[config.mk]
export PLATFORM = asap7
export DESIGN_NAME = mii_rx_frame_flat
export DESIGN_NICKNAME = d
export VERILOG_FILES = /design/src/rtl/mii_rx_frame_if.sv /design/src/rtl/mii_rx_frame.sv /design/src/flat_wrapper.sv
export SDC_FILE = /design/constraint.sdc
export NUM_CORES = 1
export LEC_CHECK = 0
export BUFFER_PORTS_ARGS = -buffer_cell BUFx2_ASAP7_75t_R
export CORE_AREA = 1 1 11.1 21.2
export CORNER = BC
export CTS_CLUSTER_DIAMETER = 25
export DETAILED_ROUTE_END_ITERATION = 6
export DIE_AREA = 0 0 12.1 22.2
export PLACE_DENSITY_LB_ADDON = 0.05
export SETUP_SLACK_MARGIN = 40.0
export SKIP_CTS_REPAIR_TIMING = 1
export SLEW_MARGIN = 20
export SYNTH_ARGS = -nofsm -noshare
export SYNTH_HDL_FRONTEND = slang
export SYNTH_SLANG_ARGS = --single-unit
[constraint.sdc]
# times in ps, capacitances in fF
create_clock -name clk -period 290 [get_ports clk]
set_input_delay 43.5 -clock clk [delete_from_list [all_inputs] [get_ports clk]]
set_output_delay 43.5 -clock clk [all_outputs]
set_load 0.5 [all_outputs]
[src/rtl/mii_rx_frame_if.sv]
// mii_rx_frame_if: MII receive inputs plus RAM write port and frame status outputs.
interface mii_rx_frame_if;
    logic [3:0]  MII_RXD;
    logic        MII_RXDV;
    logic [10:0] ram_addr;
    logic [7:0]  ram_data;
    logic        ram_wr;
    logic [10:0] frame_len;
    logic        frame_done;
    logic        crc_ok;
    logic        frame_err;
    logic        busy;
    modport master (
        input  MII_RXD, MII_RXDV,
        output ram_addr, ram_data, ram_wr, frame_len, frame_done, crc_ok, frame_err, busy
    );
    modport slave (
        output MII_RXD, MII_RXDV,
        input  ram_addr, ram_data, ram_wr, frame_len, frame_done, crc_ok, frame_err, busy
    );
endinterface

[src/rtl/mii_rx_frame.sv]
// mii_rx_frame: MII nibble receiver that writes frame bytes to RAM and validates the FCS.
module mii_rx_frame #(
    parameter int MAX_LEN = 1518
) (
    input logic clk,
    input logic reset,
    mii_rx_frame_if.master m
);
    localparam logic [10:0] MAX = 11'(MAX_LEN);
    typedef enum logic [2:0] {IDLE, PREAMBLE, DATA, CHECK, DROP} state_t;
    state_t      state;
    logic [31:0] crc;
    logic [10:0] cnt;
    logic [3:0]  low;
    logic        hi;
    logic        wait_low;
    logic [7:0]  byte_in;
    logic        good;

    function automatic logic [31:0] crc_next(input logic [31:0] c, input logic [7:0] d);
        logic [31:0] r;
        r = c ^ {24'h0, d};
        for (int i = 0; i < 8; i++) r = r[0] ? (r >> 1) ^ 32'hEDB88320 : r >> 1;
        return r;
    endfunction

    assign byte_in = {m.MII_RXD, low};
    assign good    = crc == 32'hDEBB20E3 && cnt >= 11'd5 && !hi;
    assign m.busy  = state != IDLE;

    // wait_low masks the tail of a frame that was cut short by reset
    always_ff @(posedge clk) begin
        if (!reset) begin
            state        <= IDLE;
            crc          <= '1;
            cnt          <= '0;
            low          <= '0;
            hi           <= 1'b0;
            wait_low     <= 1'b1;
            m.ram_addr   <= '0;
            m.ram_data   <= '0;
            m.ram_wr     <= 1'b0;
            m.frame_len  <= '0;
            m.frame_done <= 1'b0;
            m.crc_ok     <= 1'b0;
            m.frame_err  <= 1'b0;
        end else begin
            m.ram_wr     <= 1'b0;
            m.frame_done <= 1'b0;
            wait_low     <= wait_low && m.MII_RXDV;
            case (state)
                IDLE, CHECK: begin
                    cnt   <= '0;
                    hi    <= 1'b0;
                    crc   <= '1;
                    state <= m.MII_RXDV && !wait_low ? (m.MII_RXD == 4'h5 ? PREAMBLE : DROP) : IDLE;
                end
                PREAMBLE: begin
                    if (!m.MII_RXDV) state <= IDLE;
                    else if (m.MII_RXD == 4'hD) state <= DATA;
                    else if (m.MII_RXD != 4'h5) state <= DROP;
                end
                DATA: begin
                    if (!m.MII_RXDV) begin
                        state        <= CHECK;
                        m.frame_done <= 1'b1;
                        m.frame_len  <= cnt;
                        m.crc_ok     <= good;
                        m.frame_err  <= !good;
                    end else if (!hi) begin
                        low <= m.MII_RXD;
                        hi  <= 1'b1;
                    end else if (cnt == MAX) begin
                        state <= DROP;
                    end else begin
                        hi         <= 1'b0;
                        m.ram_wr   <= 1'b1;
                        m.ram_data <= byte_in;
                        m.ram_addr <= cnt;
                        cnt        <= cnt + 11'd1;
                        crc        <= crc_next(crc, byte_in);
                    end
                end
                DROP: begin
                    if (!m.MII_RXDV) begin
                        state        <= IDLE;
                        m.frame_done <= 1'b1;
                        m.frame_len  <= cnt;
                        m.crc_ok     <= 1'b0;
                        m.frame_err  <= 1'b1;
                    end
                end
                default: state <= IDLE;
            endcase
        end
    end
endmodule

[src/flat_wrapper.sv]
// flat-port wrapper written by rule: the top's interface ports become plain ports
module mii_rx_frame_flat 
#(
    parameter int MAX_LEN = 1518
)
  (clk, reset, m_MII_RXD, m_MII_RXDV, m_ram_addr, m_ram_data, m_ram_wr, m_frame_len, m_frame_done, m_crc_ok, m_frame_err, m_busy);
  mii_rx_frame_if m_i ();
  input logic clk;
  input logic reset;
  input wire logic [$bits(m_i.MII_RXD)-1:0] m_MII_RXD;
  input wire logic [$bits(m_i.MII_RXDV)-1:0] m_MII_RXDV;
  output wire logic [$bits(m_i.ram_addr)-1:0] m_ram_addr;
  output wire logic [$bits(m_i.ram_data)-1:0] m_ram_data;
  output wire logic [$bits(m_i.ram_wr)-1:0] m_ram_wr;
  output wire logic [$bits(m_i.frame_len)-1:0] m_frame_len;
  output wire logic [$bits(m_i.frame_done)-1:0] m_frame_done;
  output wire logic [$bits(m_i.crc_ok)-1:0] m_crc_ok;
  output wire logic [$bits(m_i.frame_err)-1:0] m_frame_err;
  output wire logic [$bits(m_i.busy)-1:0] m_busy;
  assign m_i.MII_RXD = m_MII_RXD;
  assign m_i.MII_RXDV = m_MII_RXDV;
  assign m_ram_addr = m_i.ram_addr;
  assign m_ram_data = m_i.ram_data;
  assign m_ram_wr = m_i.ram_wr;
  assign m_frame_len = m_i.frame_len;
  assign m_frame_done = m_i.frame_done;
  assign m_crc_ok = m_i.crc_ok;
  assign m_frame_err = m_i.frame_err;
  assign m_busy = m_i.busy;
  mii_rx_frame #(.MAX_LEN(MAX_LEN)) u_core (.clk(clk), .reset(reset), .m(m_i));
endmodule
Word level (Yosys, flattened, before mapping)
Cells that the tools add are included. W data, S select, Z words.

Flip-flop bits (word level): 86. Input port bits: 7. Logic and storage cells: 104.

$add $sub $neg: 1. $lt $le $gt $ge: 1. Equal/unequal tests: 17. Multiplexer cells: 38. Bitwise operators: 12. Reduce and logical (&&, ||, !) cells: 22.

Operator list (number): $mux W32 (11); $not A13 Y14 (8); $pmux W32 S2 (1); $mux W11 (3); $eq A32 B32 Y1 const B (1); $xor A32 B8 Y32 (1); $mux W3 (9); $pmux W11 S2 (1); $reduce_and A4 Y1 (4); $pmux W3 S4 (1); $add A11 B1 Y11 const B (1); $eq A11 B11 Y1 const B (1); $ge A11 B3 Y1 const B (1); $mux W1 (9); $ne A2 B2 Y1 const B (4); $eq A3 B2 Y1 const B (2); $ne A3 B2 Y1 const B (2); $pmux W1 S2 (3); $reduce_and A2 Y1 (3); $reduce_and A3 Y1 (2); $eq A4 B3 Y1 const B (1); $eq A4 B4 Y1 const B (1); $logic_and A1 B1 Y1 (4); $ne A4 B2 Y1 const B (1); other kinds (10) (16).

Logic depth before layout (Yosys ltp)
Gate-level depths: netlist of run 1.

Depth in word-level cells: 21. Gate-level depth with buffers: 8.

Least setup slack after synthesis of run 1
OpenSTA, ideal clock, no wires.

Path kind: reg-to-reg. From: reg u_core.cnt[6]. To: reg u_core.cnt[2]. Library setup time: 15.2 ps. Arrival time: 208.5 ps. Required time: 274.8 ps. Setup slack: 66.2 ps. Stages on the path, launching flop included: 8. Path buffers: 2. Period minus slack after synthesis: 223.8 ps. Path through: DFFHQNx1 BUFx6f OR4x1 OR5x2 AO21x1 BUFx6f NAND2x2 OA211x2.

Longest elaborated chain between the ends: 3.

RTL lines: start: declaration (line mii_rx_frame.sv:13) `logic [10:0] cnt;`; start signal: assignment (line mii_rx_frame.sv:80) `cnt <= cnt + 11'd1;`; $eq A11 B11 Y1 (line mii_rx_frame.sv:73) `end else if (cnt == MAX) begin`; $ne A2 B2 Y1 (no source line); $reduce_and A4 Y1 (no source line).

Every way passes these cells. A chain may end at the register's enable or synchronous reset.

Worst setup path after layout of run 1
From: reg u_core.cnt[7]. To: reg u_core.crc[27].

Longest elaborated chain between the ends: 3.

RTL lines: $eq A11 B11 Y1 (line mii_rx_frame.sv:73); $ne A2 B2 Y1 (no source line); $reduce_and A4 Y1 (no source line); end signal: assignment (line mii_rx_frame.sv:81) `crc <= crc_next(crc, byte_in);`; end: declaration (line mii_rx_frame.sv:12) `logic [31:0] crc;`.

Every way passes these cells.

==> results_dict.tcl, run 1 <==
set metrics [dict create \
    cts_buffer_depth 2 \
    synthTopCellsByCount "DFFHQNx1, INVx1, XNOR2x2" \
    numPortBuffers 41 \
    first_iter_violations 106 \
    critPathMaxFanout 10 \
    antennaDiodeCount 0 \
    r2r_slack_ps 55 \
    start_util_pct 34.2 \
    period_share_pct 81.2 \
    synth_comb_area_leader "compound AO/OA/AOI/OAI gates" \
    core_um2 201 \
    wl_um 1620 \
    clock_skew_ps 3.51 \
    tritoncts "built" \
    setup_viol 0 \
    yosys.area_share.simple_pct 16.2 \
    cts.sinks 86 \
    cts_inserted_buffers 9 \
    min_path_cells 2 \
    maxCapViolCount 0 \
    synthesis.instances 496 \
    ios 42 \
    critPathKind "register to register" \
    hold_ws_ps 18.9 \
    dr.pass1.iters 4 \
    max_slew.worst_pin.slew_ps 80.4 \
    synthXorXnorAreaFrac_pct 17.3 \
    drive_gt1_share_pct 42.1 \
    nets 539 \
    syn_to_final_growth_pct 12.2 \
    synthTopCellsByArea "DFFHQNx1, XNOR2x2, OA211x2" \
    ys_warn_count 1 \
    routed-via-count 4396 \
    maxSlewViolCount 0 \
    synth_top_area_share_pct 36.5 \
    place_area_um2 74.5 \
    synth_nets 503 \
    status "finished, final reports clean" \
    r2r-start "u_core.cnt[7]" \
    powerDensity_nw_per_um2 13300 \
    critPathLaunchType "register" \
    die_h_um 22.2 \
    grt_pass1_vias 4322 \
    synth_seq_cells 86 \
    synthFlopType "DFFHQNx1" \
    hold_path.class "primary input to register" \
    die-area_um2 269 \
    end_kind "register" \
    synth_compound_area_share_pct 21.3 \
    synth.most_common_cell "DFFHQNx1" \
    hold_viol 0 \
    avgSynthCellArea_um2 0.138 \
    dp_hpwl_um 1290 \
    worst-endpoint-required_ps 338 \
    async_reset_ff_share_pct 0 \
    ys_types 33 \
    max_slew_margin_pct 74.9 \
    cp.arrival_ps 283 \
    setup.worst_path.end "u_core.crc[27]" \
    std_cell_rows 74 \
    fmax_ghz 4.25 \
    ys_seq_area_share_pct 36.5 \
    drtAntennaViolNets 0 \
    synthAdderAreaFrac_pct 0 \
    cellLeakagePower_nw 54.0 \
    place_congestion 0.555 \
    fp.dieW_um 12.1 \
    drc 0 \
    clock_latency_ps 49 \
    htreeDepth 3 \
    via_per_inst 6.42 \
    wl_per_cell_um 2.37 \
    cts_root_buffer "BUFx4" \
    yosys.area.top_type "DFFHQNx1" \
    pre_cts_slack_ps 51.6 \
    grt_max_degree 45 \
    reg2reg_to "u_core.crc[27]" \
    fin_ws_ps 54.6 \
    design_area_um2 77.0 \
    grt_remaining_overflow 0 \
    worstSetupStartpoint "u_core.cnt[7]" \
    grt_pass1_wl_um 2420 \
    cts.clk_slew.worst_paths_ps 21 \
    netlist_area_um2 68.6 \
    rr_worst_depth 6 \
    finalPower_mw 1.02 \
    ir_worst_vdd_uv 5880 \
    grt_use_total_pct 7.49 \
    grt_setup_unrepaired "false" \
    tns_ps 0 \
    fin_crit_ps 235 \
]
==> cell families (layout without fill, tap and decap cells) <==
kind of cell,count (synthesis),count (layout)
xor gates and xnor gates,74,74
AOI/OAI and AO/OA,118,118
buffers and inverters,100,141
and+or+nand+nor,118,118
DFF,86,86
==> worst max-delay path: stages (launching register included) <==
cell and delay, ps:
DFFHQNx1 52, OR4x1 36, OR5x2 46, AO21x1 47
NAND2x2 17, BUFx3 24, OAI21x1 8
==> power by group <==
group | leakage, nW | switching (mW) | internal, mW
combinational | 38.9 | 0.0828 | 0.0878
sequential | 12.8 | 0.00494 | 0.456
clock | 2.24 | 0.166 | 0.224
total | 54.0 | 0.253 | 0.767
==> worst min-delay path by stage <==
stage	from	to	slack, ps
floorplan	u_core.wait_low	u_core.wait_low	36
global placement	u_core.wait_low	u_core.wait_low	39
detailed placement	u_core.crc[24]	u_core.crc[24]	39
CTS	reset	u_core.crc[8]	15
global route	reset	u_core.crc[8]	16
finish	reset	u_core.crc[8]	19
==> routing by layer <==
metal | vias to the layer above | wire length (µm) | track usage, %
M2 | 2494 | 504 | 11.7
M6 | 0 | 0 | 0
M3 | 123 | 1030 | 20.1
M5 | 0 | 37 | 2.36
M7 | - | 0 | 0
M1 | 1748 | - | -
M4 | 31 | 50 | 1.25
==> through the flow <==
step | std cells | util, %
3_5_place_dp | 669 | 37.1
6_report | 685 | 38.4
3_3_place_gp | 669 | 37.1
2_1_floorplan | 496 | -
4_1_cts | 685 | 38.4
5_1_grt | 685 | 38.4
==> cells in the final DEF (no fill, tap or decap), drive strengths merged, types with 16 or more instances in the layout <==
cell type	netlist	final
AND3	16	16
AOI22	18	18
BUF	31	70
DFFHQN	86	86
INV	69	71
NAND2	40	40
OA211	48	48
OAI21	16	16
XNOR2	58	58
XOR2	16	16
==> flip-flops by register name, summed over array words and instances (netlist names) <==
register,count
u_core.cnt,11
u_core.crc,32
u_core.hi,1
u_core.low,4
u_core.m.crc_ok,1
u_core.m.frame_done,1
u_core.m.frame_err,1
u_core.m.frame_len,11
u_core.m.ram_addr,11
u_core.m.ram_data,8
u_core.m.ram_wr,1
u_core.state,3
u_core.wait_low,1
==> layout make-up <==
type	instances	area, µm²
clock inverter	2	0.146
fill	1026	124
tap	148	4.32
sequential	86	25.1
clock buffer	14	2.38
multi-input combinational	310	37.7
timing repair buffer	56	4.42
inverter	69	3.02
Power figures use the tool's default switching activity.
==> run 2: changes to the inputs <==
==> constraint.sdc (replaced) <==
# times in ps, capacitances in fF
create_clock -name clk -period 200 [get_ports clk]
set_input_delay 30 -clock clk [delete_from_list [all_inputs] [get_ports clk]]
set_output_delay 30 -clock clk [all_outputs]
set_load 0.5 [all_outputs]
==> results_dict.tcl, run 2 (synthesis gave the netlist of run 1 again) <==
set metrics [dict create \
    status "finished, violations left" \
    violations "setup timing" \
    slowest_stage "OR5x2" \
    core_um2 201 \
    wl_per_cell_um 2.30 \
    grt_pass1_wl_um 2500 \
    hold_viol 0 \
    final_common_cell "DFFHQNx1" \
    crit_family "simple AND/OR/NAND/NOR gates" \
    grt_pass1_vias 4503 \
    grt_setup_unrepaired "true" \
    cts.sinks 86 \
    dr.pass1.iters 4 \
    numPortBuffers 41 \
    fp.dieW_um 12.1 \
    tritoncts "built" \
    cts_buffer_depth 2 \
    slowest_delay_ps 46 \
    switching_share_pct 25.6 \
    hold_path.class "primary input to register" \
    worstSetupPathDepth 6 \
    powerDensity_nw_per_um2 17000 \
    wl_um 1730 \
    fin_cells 753 \
    hold_ws_ps 14.1 \
    std_cell_rows 74 \
    routed-via-count 4628 \
    clock_skew_ps 3.50 \
    fin_ws_ps -8.93 \
    ios 42 \
    antennaDiodeCount 0 \
    drive_gt1_share_pct 50.7 \
    critPathMaxFanout 24 \
    via_per_inst 6.15 \
    die_h_um 22.2 \
    period_share_pct 104 \
    comb_power_share_pct 20.4 \
    largest_reg_flops 32 \
    grt_remaining_overflow 0 \
    drc 0 \
    reg2reg_to "u_core.m.ram_addr[8]" \
    most-common-layout-cells "DFFHQNx1, INVx1, BUFx3" \
    dp.cells 723 \
    sequentialPowerShare_pct 46.5 \
    setup.worst_path.end "u_core.m.ram_addr[8]" \
    wl_m4_um 50 \
    setup_viol 50 \
    cp.arrival_ps 256 \
    htreeDepth 3 \
    maxSlewViolCount 0 \
    end_kind "register" \
    cellLeakagePower_nw 63.9 \
    maxCapViolCount 0 \
    nets 607 \
    grt_max_degree 42 \
    worstSetupStartpoint "u_core.cnt[7]" \
    cts_inserted_buffers 9 \
    critPathLaunchType "register" \
    fin_crit_ps 209 \
    path_cells "OR4x1 > OR5x2 > NAND3x1 > BUFx6f > NAND2x1 > OA211x2" \
    max_slew_margin_pct 77.6 \
    clock_latency_ps 49 \
    internal_power_mw 1.07 \
    wl_m3_um 1110 \
    dp_hpwl_um 1400 \
    r2r_slack_ps -9 \
    cts_root_buffer "BUFx4" \
    rr_worst_depth 6 \
    first_iter_violations 61 \
    finalPower_mw 1.44 \
    syn_to_final_growth_pct 22.9 \
    p_sw_mw 0.368 \
    critPathKind "register to register" \
    cts.clk_slew.worst_paths_ps 20 \
    max_slew.worst_pin.slew_ps 71.8 \
    place_congestion 0.568 \
    fmax_ghz 4.79 \
    worst-endpoint-required_ps 247 \
    drtAntennaViolNets 0 \
    die-area_um2 269 \
    final_util_pct 42.0 \
    power_frac_clock_pct 33.1 \
    regMostFlops "u_core.crc" \
    start_util_pct 34.2 \
    ir_worst_vdd_uv 8100 \
    r2r-start "u_core.cnt[7]" \
    crit_buf_inv 1 \
    grt_use_total_pct 7.82 \
    wl_m2_um 513 \
    tns_ps -246 \
]
[run 2: how the worst min path moves through the flow]
stage / cells after the start / to / start
5_1_grt: 3 / u_core.crc[14] / reset
2_1_floorplan: 1 / u_core.wait_low / u_core.wait_low
3_3_place_gp: 1 / u_core.crc[9] / u_core.crc[9]
4_1_cts: 3 / u_core.wait_low / m_MII_RXDV
6_report: 3 / u_core.crc[14] / reset
3_5_place_dp: 1 / u_core.crc[9] / u_core.crc[9]
[run 2: per-layer routing]
metal / share of wire, % / GRT usage, % / vias up
M7: 0 / 0 / -
M6: 0 / 0 / 0
M5: 3.5 / 2.88 / 0
M4: 2.9 / 1.41 / 34
M3: 64 / 21.2 / 120
M2: 30 / 11.5 / 2590
M1: - / - / 1884
[run 2: power by group through the flow]
stage / sequential (mW) / clock (mW) / combinational [mW]
floorplan: 0.693 / 0 / 0.220
global placement: 0.695 / 0 / 0.274
finish: 0.668 / 0.476 / 0.293
detailed placement: 0.695 / 0 / 0.273
CTS: 0.668 / 0.483 / 0.274
global route: 0.668 / 0.498 / 0.305
[run 2: worst min-delay path, delay by kind of cell]
family                 cells  cell delay (ps)
AO/OA/AOI/OAI              2               25
buffers and inverters      1               19
[run 2: area by class of cell]
type	count	area (µm²)
clock buffers	15	1.97
clock inverters	1	0.0729
fillers	1010	116
inverters	69	3.03
multi-input cells	310	38.1
flip-flops and latches	86	25.1
well taps	148	4.32
repair buffers	124	11.7
[run 2: per-stage QoR]
| step | setup WS [ps] | area (µm²) |
|---|---|---|
| after floorplan | -23.2 | 69.5 |
| after global placement | -10.4 | 79.8 |
| after detailed placement | -12.8 | 79.8 |
| after CTS | -7.91 | 81.8 |
| after global routing | -12.6 | 84.4 |
| final | -8.93 | 84.4 |
